===== config.mk =====
export PLATFORM = asap7
export DESIGN_NAME = step_pulse_gen_flat
export DESIGN_NICKNAME = d
export VERILOG_FILES = /design/src/rtl/step_pulse_gen_pkg.sv /design/src/rtl/step_pulse_gen_if.sv /design/src/rtl/step_pulse_gen_sync_2ff.sv /design/src/rtl/step_pulse_gen.sv /design/src/flat_wrapper.sv
export SDC_FILE = /design/constraint.sdc
export NUM_CORES = 1
export LEC_CHECK = 0
export BUFFER_PORTS_ARGS = -buffer_cell BUFx2_ASAP7_75t_R
export CORE_MARGIN = 1
export CORE_UTILIZATION = 60
export CORNER = TC
export CTS_CLUSTER_DIAMETER = 50
export CTS_CLUSTER_SIZE = 12
export DETAILED_ROUTE_END_ITERATION = 8
export PLACE_DENSITY_LB_ADDON = 0.05
export SLEW_MARGIN = 0
export SYNTH_ARGS = -nofsm -noshare
export SYNTH_HDL_FRONTEND = slang
export SYNTH_SLANG_ARGS = --single-unit

===== constraint.sdc =====
# times in ps, capacitances in fF
create_clock -name clk -period 1100 [get_ports clk]
set_input_delay 165 -clock clk [delete_from_list [all_inputs] [get_ports clk]]
set_output_delay 165 -clock clk [all_outputs]
set_load 3 [all_outputs]

===== src/rtl/step_pulse_gen_pkg.sv =====
// Shared types for the step pulse generator: FSM state and repeat-phase encodings.
package step_pulse_gen_pkg;

    typedef enum logic [1:0] {
        S_IDLE         = 2'b00,
        S_PRESS_WAIT   = 2'b01,
        S_HELD         = 2'b10,
        S_RELEASE_WAIT = 2'b11
    } state_e;

    typedef enum logic {
        PH_DLY = 1'b0,
        PH_PER = 1'b1
    } phase_e;

    // Larger of two parameters; sizes the shared repeat counter.
    function automatic int unsigned max2(input int unsigned a, input int unsigned b);
        return (a > b) ? a : b;
    endfunction

endpackage


===== src/rtl/step_pulse_gen_if.sv =====
// Button-side bundle of the step pulse generator.
interface step_pulse_gen_if;
    logic       btn_in;
    logic       rpt_en;
    logic       step;
    logic       pressed;
    logic [1:0] state_dbg;

    modport master (
        output btn_in, rpt_en,
        input  step, pressed, state_dbg
    );

    modport slave (
        input  btn_in, rpt_en,
        output step, pressed, state_dbg
    );
endinterface


===== src/rtl/step_pulse_gen_sync_2ff.sv =====
// Two-flop synchroniser for a single asynchronous input; cleared synchronously.
module sync_2ff (
    input  logic clk,
    input  logic clr,
    input  logic d,
    output logic q
);
    logic meta_q;
    logic q_q;

    // Capture stage followed by the settled stage.
    always_ff @(posedge clk) begin
        if (clr) begin
            meta_q <= 1'b0;
            q_q    <= 1'b0;
        end else begin
            meta_q <= d;
            q_q    <= meta_q;
        end
    end

    assign q = q_q;
endmodule


===== src/rtl/step_pulse_gen.sv =====
// Debounced push-button to single-cycle step strobe, with optional auto-repeat.
module step_pulse_gen
    import step_pulse_gen_pkg::*;
#(
    parameter int unsigned DEBOUNCE_CYC = 1_000_000,
    parameter int unsigned REPEAT_DLY   = 25_000_000,
    parameter int unsigned REPEAT_PER   = 10_000_000
) (
    input  logic             clk,
    input  logic             clr,
    step_pulse_gen_if.slave  bus
);

    localparam int unsigned DB_W  = $clog2(DEBOUNCE_CYC);
    localparam int unsigned RPT_W = $clog2(max2(REPEAT_DLY, REPEAT_PER));

    localparam logic [DB_W-1:0]  DB_LAST  = DB_W'(DEBOUNCE_CYC - 1);
    localparam logic [RPT_W-1:0] DLY_LAST = RPT_W'(REPEAT_DLY - 1);
    localparam logic [RPT_W-1:0] PER_LAST = RPT_W'(REPEAT_PER - 1);

    logic btn_s;

    state_e           state_q,   state_d;
    phase_e           phase_q,   phase_d;
    logic [DB_W-1:0]  db_cnt_q,  db_cnt_d;
    logic [RPT_W-1:0] rpt_cnt_q, rpt_cnt_d;
    logic             step_q,    step_d;
    logic             pressed_q, pressed_d;

    sync_2ff u_sync (
        .clk (clk),
        .clr (clr),
        .d   (bus.btn_in),
        .q   (btn_s)
    );

    // State and counter registers; clr dominates everything.
    always_ff @(posedge clk) begin
        if (clr) begin
            state_q   <= S_IDLE;
            phase_q   <= PH_DLY;
            db_cnt_q  <= '0;
            rpt_cnt_q <= '0;
            step_q    <= 1'b0;
            pressed_q <= 1'b0;
        end else begin
            state_q   <= state_d;
            phase_q   <= phase_d;
            db_cnt_q  <= db_cnt_d;
            rpt_cnt_q <= rpt_cnt_d;
            step_q    <= step_d;
            pressed_q <= pressed_d;
        end
    end

    // Next-state logic: debounce on press/release, repeat timing while held.
    // Leaving HELD takes priority over a repeat that would fire in the same cycle.
    always_comb begin
        state_d   = state_q;
        phase_d   = phase_q;
        db_cnt_d  = db_cnt_q;
        rpt_cnt_d = rpt_cnt_q;
        step_d    = 1'b0;
        pressed_d = pressed_q;

        case (state_q)
            S_IDLE: begin
                if (btn_s) begin
                    state_d  = S_PRESS_WAIT;
                    db_cnt_d = '0;
                end
            end

            S_PRESS_WAIT: begin
                if (!btn_s) begin
                    state_d  = S_IDLE;
                    db_cnt_d = '0;
                end else if (db_cnt_q == DB_LAST) begin
                    state_d   = S_HELD;
                    db_cnt_d  = '0;
                    step_d    = 1'b1;
                    pressed_d = 1'b1;
                    rpt_cnt_d = '0;
                    phase_d   = PH_DLY;
                end else begin
                    db_cnt_d = db_cnt_q + DB_W'(1);
                end
            end

            S_HELD: begin
                if (!btn_s) begin
                    state_d   = S_RELEASE_WAIT;
                    db_cnt_d  = '0;
                    rpt_cnt_d = '0;
                    phase_d   = PH_DLY;
                end else if (!bus.rpt_en) begin
                    rpt_cnt_d = '0;
                    phase_d   = PH_DLY;
                end else if (phase_q == PH_DLY && rpt_cnt_q == DLY_LAST) begin
                    step_d    = 1'b1;
                    rpt_cnt_d = '0;
                    phase_d   = PH_PER;
                end else if (phase_q == PH_PER && rpt_cnt_q == PER_LAST) begin
                    step_d    = 1'b1;
                    rpt_cnt_d = '0;
                end else begin
                    rpt_cnt_d = rpt_cnt_q + RPT_W'(1);
                end
            end

            S_RELEASE_WAIT: begin
                if (btn_s) begin
                    state_d   = S_HELD;
                    db_cnt_d  = '0;
                    rpt_cnt_d = '0;
                    phase_d   = PH_DLY;
                end else if (db_cnt_q == DB_LAST) begin
                    state_d   = S_IDLE;
                    db_cnt_d  = '0;
                    pressed_d = 1'b0;
                end else begin
                    db_cnt_d = db_cnt_q + DB_W'(1);
                end
            end

            default: begin
                state_d = S_IDLE;
            end
        endcase
    end

    assign bus.step      = step_q;
    assign bus.pressed   = pressed_q;
    assign bus.state_dbg = state_q;

endmodule


===== src/flat_wrapper.sv =====
// flat-port wrapper written by rule: the top's interface ports become plain ports
module step_pulse_gen_flat import step_pulse_gen_pkg::*;
#(
    parameter int unsigned DEBOUNCE_CYC = 1_000_000,
    parameter int unsigned REPEAT_DLY   = 25_000_000,
    parameter int unsigned REPEAT_PER   = 10_000_000
)
  (clk, clr, bus_btn_in, bus_rpt_en, bus_step, bus_pressed, bus_state_dbg);
  step_pulse_gen_if bus_i ();
  input  logic clk;
  input  logic clr;
  input wire logic [$bits(bus_i.btn_in)-1:0] bus_btn_in;
  input wire logic [$bits(bus_i.rpt_en)-1:0] bus_rpt_en;
  output wire logic [$bits(bus_i.step)-1:0] bus_step;
  output wire logic [$bits(bus_i.pressed)-1:0] bus_pressed;
  output wire logic [$bits(bus_i.state_dbg)-1:0] bus_state_dbg;
  assign bus_i.btn_in = bus_btn_in;
  assign bus_i.rpt_en = bus_rpt_en;
  assign bus_step = bus_i.step;
  assign bus_pressed = bus_i.pressed;
  assign bus_state_dbg = bus_i.state_dbg;
  step_pulse_gen #(.DEBOUNCE_CYC(DEBOUNCE_CYC), .REPEAT_DLY(REPEAT_DLY), .REPEAT_PER(REPEAT_PER)) u_core (.clk(clk), .clr(clr), .bus(bus_i));
endmodule

==> results of run 1 <==
## synthesized netlist by cell type
cell type,instances
AND2x2,19
AND2x4,1
AND3x1,21
AND4x1,11
AND5x1,2
AND5x2,1
AO21x1,17
AO221x1,3
AO32x1,1
AO33x2,2
AOI211x1,5
AOI21x1,7
BUFx2,10
BUFx3,2
DFFHQNx1,52
INVx1,42
NAND2x1,13
NAND3x1,1
NOR2x1,15
OA211x2,8
OA21x2,10
OAI21x1,7
OAI22x1,1
OR2x2,4
OR3x1,25
OR4x1,13
OR5x1,6
XNOR2x2,14
XOR2x2,3
## stage by stage
stage               instances  total power [uW]  area (um^2)
global route              377              97.3         42.4
CTS                       377              95.5         42.4
floorplan                 316              61.2         40.0
detailed placement        369              61.6         41.3
global placement          369              61.6         41.3
finish                    377              95.2         42.4
## where the power goes
group,internal (uW),leakage [uW],switching [uW]
clock,17.8,0.00144,18.4
sequential,55.6,0.0114,0.280
combinational,0.851,0.0256,2.18
total,74.3,0.0385,20.9
## cell families (layout without fill, tap and decap cells)
logic type / Yosys count / count (layout) / synth area share
and+or+nand+nor: 132 / 132 / 0.311
AOI/OAI and AO/OA: 61 / 61 / 0.173
buffers and inverters: 54 / 57 / 0.0685
xor gates and xnor gates: 17 / 17 / 0.0681
DFF: 52 / 52 / 0.379
## state kept, by name, summed over array words and instances (netlist names)
name                  count
u_core.db_cnt_q          20
u_core.bus.pressed        1
u_core.u_sync.meta_q      1
u_core.bus.step           1
u_core.rpt_cnt_q         25
u_core.bus.state_dbg      2
u_core.phase_q            1
u_core.u_sync.q           1
## area by class of cell
| type | instances | area, um^2 |
|---|---|---|
| repair buffers | 7 | 0.510 |
| clock buffers | 7 | 1.01 |
| well taps | 58 | 1.69 |
| fillers | 347 | 21.0 |
| clock inverters | 1 | 0.0729 |
| inverters | 42 | 1.84 |
| multi-input cells | 210 | 22.1 |
| flip-flops and latches | 52 | 15.2 |
## path summary, 6_finish.rpt
check / startpoint / endpoint / slack (ps) / depth (start not counted)
worst max-delay path: u_core.db_cnt_q[0] / u_core.rpt_cnt_q[16] / 660 / 6
worst min-delay path: u_core.u_sync.meta_q / u_core.u_sync.q / 49 / 1
worst min register to register: u_core.u_sync.meta_q / u_core.u_sync.q / 49 / 1
worst max register to register: u_core.db_cnt_q[0] / u_core.rpt_cnt_q[16] / 660 / 6
## routing by layer
layer / track usage / up-vias / part of all wire
M4: 0.0169 / 16 / 0.046
M5: 0.0181 / 0 / 0.019
M1: - / 1108 / -
M6: 0 / 0 / 0
M2: 0.177 / 1462 / 0.41
M7: 0 / - / 0
M3: 0.172 / 102 / 0.52
## worst max-delay path, cell delays in order (launching register included)
cell      delay [ps]
DFFHQNx1          81
OR4x1             52
OR3x1             41
NOR2x1            33
AO21x1            79
AOI21x1           81
OA211x2           70
==> reports/qor.txt, run 1 <==
status: finished clean
largest net degree at the start of global routing: 21
cts bufs inserted: 5
post-cts gate resize count: 0
Slew @ Worst Pin: 135 ps
cell taking the most area after synthesis: DFFHQNx1
final setup vio count: 0
die width: 10.2 um
Post-DP HPWL: 447 um
Worst Path Arrival: 501 ps
drt wl/cell: 1.67 um
Final Hold Vio Count: 0
HP Class: reg2reg
critical path type: reg2reg
# rows: 29
core area: 63.4 um^2
htree depth: 2
FMAX: 2270 MHz
max_cap viols: 0
port bufs: 7
Setup WS pre-CTS: 665 ps
total number of vias: 2,688
Leak Pwr: 0.0385 uW
proportion of layout cells with a drive suffix above 1: 0.241
Worst setup SP type: register
Top-Level Pins: 8
GRT Residual Overflow: 0
Syn Inst Count: 316
Final Cycle Share: 0.400
cts hold-fix bufs: 0
Synth area leaders: DFFHQNx1 38%, XNOR2x2 5.6%, OR3x1 5.5%
gpl congestion: 0.515
final core area utilization: 0.669
routed wire length on M4: 29 um
worst vdd ir: 0.755 mV
part of the Yosys area used for sequential elements: 0.379
Crit Path Max Fanout: 20
Post-Syn Area: 40.0 um^2
Slew headroom: 0.578
Fin Clk Skew: 6.28 ps
wire length on M3: 330 um
CP Capture Type: register
die outline area: 103 um^2
CTS sink cnt: 52
min Tclk post-route: 440 ps
Post-CTS Setup Inserts: 0
initial core utilization: 0.631
Critical Path RT: 1161 ps
CTS tree: done
setup ws final: 660 ps
# diodes: 0
total wire length: 631 um
max-slew violation count: 0
distinct cell type count after synthesis: 29
via/cell ratio: 7.13
number of global-route vias before repair: 2,521
Mapped Nets: 320
DRT antenna net count: 0
commonest non-fill, non-tap cell in the layout: DFFHQNx1
DIE HEIGHT: 10.2 um
Clock Tree Buf Depth: 2
first-pass GRT wire length: 1070 um
most frequent cells in the layout: 52 x DFFHQNx1, 42 x INVx1, 25 x OR3x1
DR DRC count: 0
Reg clk slew, reported paths: 48 ps
WL M2: 258 um
DRT Pass-1 Iters: 4
Synth-to-Final Area Change: 5.94%
RSZ-0062 raised after global routing: no
initial DRC count: 107
CTS root buf: BUFx2
post-synth top area share: 0.379
pwr dens: 2240 nW/um^2
nets: 322
Hold WS: 48.8 ps
Yosys reg bits: 52
Clk Latency, worst-skew pair: 59 ps
gr usage total: 0.0796
Mean Syn Cell Area: 0.127 um^2
synth warn: 1
Setup TNS: 0 ps
(Power assumes the default switching activity.)
==> run 2, diff against run 1 <==
ABC_AREA = 1   (was unset)
clock period = 425 ps   (was 1100 ps; I/O delays follow)
==> run 2 against run 1 <==
Worst setup slack worse by 550 ps. Synthesized cell count up 47%. Design area up 36%. Critical endpoint unchanged. Global-route usage up 0.38 points. Flip-flop and latch count unchanged. Sequential share of layout area down 9.4 points. Count of clock-buffer cells in the layout unchanged. Via count up 29%. Routed wire length up 38%. Synthesized area up 38%. Utilization down 3.2 points. Clock skew up 0.71 ps.
==> reports/qor.txt, run 2 <==
post-cts gate resize count: 0 (unchanged)
worst vdd ir: 2.14 mV (+180%)
Top-Level Pins: 8 (unchanged)
drt wl/cell: 1.62 um (-3.3%)
top_reg_cell synth: DFFHQNx1
min Tclk post-route: 319 ps (-122 ps)
max_cap viols: 0 (unchanged)
Most flops, register: u_core.rpt_cnt_q
RSZ-0062 raised after global routing: no
Syn Inst Count: 465 (+47%)
htree depth: 2 (unchanged)
Mapped Nets: 469 (+47%)
worst-path cell chain: NOR2x2, NAND3x2, NOR2x2, NAND2x2, NOR2x2, OAI21x1, BUFx3, NAND2x1, AOI21x1
Crit Path Max Fanout: 17 (-15%)
gpl congestion: 0.573 (+11%)
total wire length: 869 um (+38%)
Post-synth top cells: 80 x NAND2x1, 66 x NOR2x1, 52 x DFFHQNx1, 52 x INVx1, 46 x AOI21x1
part of the Yosys area used for sequential elements: 0.274 (-0.104)
DRT Pass-1 Iters: 2 (-2)
synth warn: 1 (unchanged)
count leader, synth: NAND2x1
Clock Tree Buf Depth: 2 (unchanged)
Setup WS pre-CTS: 117 ps (-548 ps)
Worst path slowest cell: DFFHQNx1
# diodes: 0 (unchanged)
Leak Pwr: 0.0485 uW (+26%)
pwr dens: 4840 nW/um^2 (+120%)
Synth area leaders: DFFHQNx1 27%, NAND2x1 13%, NOR2x1 10%
distinct cell type count after synthesis: 28 (-3.4%)
CTS root buf: BUFx2
Critical Path RT: 469 ps (-692 ps)
core area: 90.3 um^2 (+42%)
final setup vio count: 0 (unchanged)
Yosys reg bits: 52 (unchanged)
max reg flops: 25 (unchanged)
number of global-route vias before repair: 3,422 (+36%)
cts hold-fix bufs: 0 (unchanged)
GRT Residual Overflow: 0 (unchanged)
Final Instance Area: 57.5 um^2 (+36%)
routed wire length on M4: 35 um (+21%)
CTS tree: done
Post-CTS Setup Inserts: 0 (unchanged)
Worst path max stage delay: 80 ps (-2 ps)
Post-DP HPWL: 689 um (+54%)
wire length on M3: 470 um (+42%)
first-pass GRT wire length: 1500 um (+40%)
gr usage total: 0.0834 (+0.00381)
critical path type: reg2reg
die outline area: 134 um^2 (+30%)
Clk Latency, worst-skew pair: 61 ps (about the same)
Final Hold Vio Count: 0 (unchanged)
# rows: 35 (+21%)
status: finished clean
post-synth top area share: 0.274 (-0.104)
Fin Clk Skew: 6.99 ps (+0.709 ps)
CTS sink cnt: 52 (unchanged)
WL M2: 348 um (+35%)
DRT antenna net count: 0 (unchanged)
Worst setup SP type: register
via/cell ratio: 6.45 (-9.6%)
max-slew violation count: 0 (unchanged)
DIE HEIGHT: 11.6 um (+14%)
CP Capture Type: register
initial DRC count: 34 (-68%)
port bufs: 7 (unchanged)
most used cell, CP: NOR2x2
Setup TNS: 0 ps (unchanged)
Mean Syn Cell Area: 0.119 um^2 (-6.2%)
Slew @ Worst Pin: 115 ps (-20.0 ps)
HP Class: in2reg
Reg clk slew, reported paths: 51 ps (+3 ps)
Final Cycle Share: 0.750 (+0.350)
largest net degree at the start of global routing: 23 (+9.5%)
setup ws final: 106 ps (-553 ps)
proportion of layout cells with a drive suffix above 1: 0.184 (-0.0572)
die width: 11.6 um (+14%)
Synth-to-Final Area Change: 4.17%
Slew headroom: 0.640 (+0.0624)
most frequent cells in the layout: 80 x NAND2x1, 66 x NOR2x1, 52 x INVx1, 52 x DFFHQNx1, 46 x AOI21x1
FMAX: 3140 MHz (+38%)
cell taking the most area after synthesis: DFFHQNx1
DR DRC count: 0 (unchanged)
nets: 470 (+46%)
commonest non-fill, non-tap cell in the layout: NAND2x1
total number of vias: 3,463 (+29%)
Post-DP Area: 56.6 um^2 (+37%)
Synth async-reset ratio: 0 (unchanged)
Design Power: 279 uW (+190%)
Worst Path Arrival: 363 ps (-138 ps)
initial core utilization: 0.612 (-0.0196)
Post-Syn Area: 55.2 um^2 (+38%)
final core area utilization: 0.637 (-0.0316)
cts bufs inserted: 5 (unchanged)
## run 2: worst max-delay path: cells and delay by family (launching register included)
family | cells | cell delay [ps]
buf+inv | 1 | 47
simple gates | 6 | 139
compound gates | 2 | 28
flops | 1 | 80
## run 2: report_power, final
| part | switching [uW] | internal, uW |
|---|---|---|
| clock network | 49.6 | 39.3 |
| registers | 3.41 | 146 |
| logic | 28.8 | 11.3 |
| total | 81.9 | 197 |
## run 2: cell type report
cell class                 instances  area (um^2)
multi-input combinational        339         35.9
fill                             533         32.8
sequential                        52         15.2
inverter                          55         2.45
tap                               70         2.04
timing repair buffer              13         1.04
clock buffer                       7        0.875
clock inverter                     1        0.102
## run 2: layer usage
| layer | share of wire | up-vias | global-route usage |
|---|---|---|---|
| M7 | 0 | - | 0 |
| M6 | 0 | 0 | 0 |
| M5 | 0.015 | 0 | 0.0153 |
| M4 | 0.040 | 13 | 0.0151 |
| M3 | 0.54 | 88 | 0.190 |
| M2 | 0.40 | 1888 | 0.180 |
| M1 | - | 1474 | - |
## run 2: metrics by stage
stage / cells / hold slack [ps]
after global routing: 537 / 8.49
after global placement: 529 / 49.3
final: 537 / 13.1
after CTS: 537 / 12.5
after floorplan: 465 / 48.9
after detailed placement: 529 / 49.5
## run 2: final timing paths
check / startpoint / endpoint / slack [ps] / cells after the start
max: u_core.db_cnt_q[0] / u_core.rpt_cnt_q[16] / 106 / 9
min: bus_btn_in / u_core.u_sync.meta_q / 13 / 2
max reg2reg: u_core.db_cnt_q[0] / u_core.rpt_cnt_q[16] / 106 / 9
min reg2reg: u_core.u_sync.meta_q / u_core.u_sync.q / 49 / 1
## run 2: kinds of logic (layout without fill, tap and decap cells)
logic type | Yosys count | count (layout) | share of synthesized area
AOI/OAI and AO/OA | 89 | 89 | 0.178
xor gates and xnor gates | 18 | 18 | 0.0523
buffers and inverters | 74 | 76 | 0.0760
DFF | 52 | 52 | 0.274
and+or+nand+nor | 232 | 232 | 0.420
==> run 3, diff against run 2 <==
clock period = 320 ps   (was 425 ps; I/O delays follow)
==> run 3 against run 2 <==
Power is 36% higher. Die area stayed put. Worst setup slack worse by 96 ps. Maximum frequency is 2.8% higher. Critical path type unchanged. Critical endpoint is now u_core.rpt_cnt_q[23]. Flip-flop and latch count stayed put. Design area is 4.1% higher. Sequential power is 31% higher. Combinational power is 51% higher. Sequential share of layout area is 1.0 points lower.
==> reports/qor.txt, run 3 (same netlist as run 2, synthesis figures left out) <==
Clock Tree Buf Depth: 2 (unchanged)
Design Power: 380 uW (+36%)
M2 GRT Util: 0.187 (+0.00716)
Slew headroom: 0.653 (+0.0127)
final setup vio count: 0 (unchanged)
RSZ-0062 raised after global routing: yes
Hold Startpoint: clr
post-cts gate resize count: 0 (unchanged)
FMAX: 3230 MHz (+2.8%)
Most flops, register: u_core.rpt_cnt_q
status: finished clean
CTS tree: done
via/cell ratio: 6.33 (-1.9%)
Worst path top cell family by delay: simple AND/OR/NAND/NOR gates
Post-DP HPWL: 713 um (+3.6%)
Slew @ Worst Pin: 111 ps (-4.07 ps)
Final Instance Area: 59.9 um^2 (+4.1%)
part of the power in combinational logic: 0.160 (+0.016)
drt wl/cell: 1.63 um (+0.78%)
Net Switching: 114 uW (+40%)
gr busiest metal: M3
r2r startpoint: u_core.rpt_cnt_q[3]
HP Class: in2reg
number of global-route vias before repair: 3,418 (-0.12%)
Sw Share: 0.301 (+0.00724)
total number of vias: 3,530 (+1.9%)
Hold Path Cell Cnt: 2 (unchanged)
gpl congestion: 0.569 (-0.70%)
die outline area: 134 um^2 (unchanged)
proportion of layout cells with a drive suffix above 1: 0.219 (+0.0351)
Reg clk slew, reported paths: 55 ps (+4 ps)
Post-DP Area: 57.7 um^2 (+2.1%)
Clk Latency, worst-skew pair: 62 ps (about the same)
total wire length: 910 um (+4.7%)
initial DRC count: 64 (+88%)
Hold WS: 8.34 ps (-4.75 ps)
CTS root buf: BUFx2
Worst path max stage delay: 77 ps (-2 ps)
Final Cycle Share: 0.969 (+0.219)
Int Pwr: 266 uW (+35%)
Top-Level Pins: 8 (unchanged)
first-pass GRT wire length: 1560 um (+3.8%)
# rows: 35 (unchanged)
DR DRC count: 0 (unchanged)
Critical Path RT: 366 ps (-103 ps)
most frequent cells in the layout: 80 x NAND2x1, 66 x NOR2x1, 52 x INVx1, 52 x DFFHQNx1, 46 x AOI21x1
Synth-to-Final Area Change: 8.39%
port bufs: 7 (unchanged)
core area: 90.3 um^2 (unchanged)
worst vdd ir: 2.21 mV (+3.7%)
Worst Path Arrival: 356 ps (-6 ps)
Final Hold Vio Count: 0 (unchanged)
M3 usage: 0.200 (+0.0100)
largest net degree at the start of global routing: 24 (+4.3%)
die width: 11.6 um (unchanged)
Crit path buffers/inverters: 2 (+1)
pwr dens: 6350 nW/um^2 (+31%)
WHS Endpoint: u_core.u_sync.q
CP Capture Type: register
max-slew violation count: 0 (unchanged)
cts bufs inserted: 5 (unchanged)
max_cap viols: 0 (unchanged)
Worst path slowest cell: DFFHQNx1
final core area utilization: 0.663 (+0.0258)
Fin Clk Skew: 7.80 ps (+0.811 ps)
M4 usage: 0.0151 (unchanged)
flop-to-flop setup slack: 10 ps (-96 ps)
most used cell, CP: NOR2x1
critical path type: reg2reg
CTS sink cnt: 52 (unchanged)
cells on worst reg2reg path: 8 (-1)
gr usage total: 0.0872 (+0.00379)
# diodes: 0 (unchanged)
GRT Residual Overflow: 0 (unchanged)
sequential share of power: 0.516 (-0.021)
Leak Pwr: 0.0535 uW (+10%)
Worst setup SP type: register
commonest non-fill, non-tap cell in the layout: NAND2x1
max reg flops: 25 (unchanged)
worst-path cell chain: NOR2x1, BUFx6f, NAND3x1, NOR3x1, NOR2x1, BUFx3, OAI21x1, AOI21x1
htree depth: 2 (unchanged)
DRT antenna net count: 0 (unchanged)
nets: 491 (+4.5%)
DIE HEIGHT: 11.6 um (unchanged)
reg-to-reg endpoint: u_core.rpt_cnt_q[23]
Crit Path Max Fanout: 10 (-7)
DRT Pass-1 Iters: 3 (+1)
initial core utilization: 0.612 (unchanged)
Clock power frac: 0.324 (+0.005)
min Tclk post-route: 310 ps (-8.68 ps)
## run 3: per-stage QoR
step                std cells  setup TNS (ps)  setup WS [ps]
global placement          541               0           23.4
CTS                       550               0           8.90
global route              558           -1.07         -0.608
finish                    558               0           9.94
detailed placement        541               0           18.9
floorplan                 465               0           16.1
## run 3: worst reg2reg max path, stage delays in order (launching register included)
cell and delay (ps):
DFFHQNx1 77, NOR2x1 27, BUFx6f 24, NAND3x1 32
NOR3x1 39, NOR2x1 23, BUFx3 36, OAI21x1 19
AOI21x1 17
## run 3: final cells by class
class	instances	area [um^2]
timing repair buffer	34	3.09
clock buffer	6	0.802
clock inverter	2	0.452
inverter	55	2.45
sequential	52	15.2
tap	70	2.04
multi-input combinational	339	35.9
fill	503	30.4
## run 3: routing by layer
metal	wire length [um]	part of all wire
M2	357	0.39
M3	499	0.55
M4	39	0.043
M5	13	0.014
M6	0	0
M7	0	0
## run 3: power groups by stage
stage	combinational (uW)	sequential, uW	clock [uW]
global route	64.5	197	131
detailed placement	59.3	205	0
CTS	59.8	196	126
global placement	59.2	205	0
finish	60.8	196	123
floorplan	49.8	205	0
## run 3: how the worst max path moves through the flow
stage | startpoint | endpoint | cells after the start
3_5_place_dp | u_core.db_cnt_q[0] | u_core.db_cnt_q[3] | 8
2_1_floorplan | u_core.db_cnt_q[0] | u_core.rpt_cnt_q[6] | 9
3_3_place_gp | u_core.db_cnt_q[0] | u_core.db_cnt_q[3] | 8
5_1_grt | u_core.rpt_cnt_q[0] | u_core.rpt_cnt_q[20] | 9
4_1_cts | u_core.rpt_cnt_q[1] | u_core.rpt_cnt_q[23] | 9
6_report | u_core.rpt_cnt_q[3] | u_core.rpt_cnt_q[23] | 8
## run 3: timing repair
item / CTS / global route
endpoints found under the hold margin: 1 / 0
setup buffers: 0 / 8
setup endpoints to repair: 0 / 17
hold buffers: 1 / 0
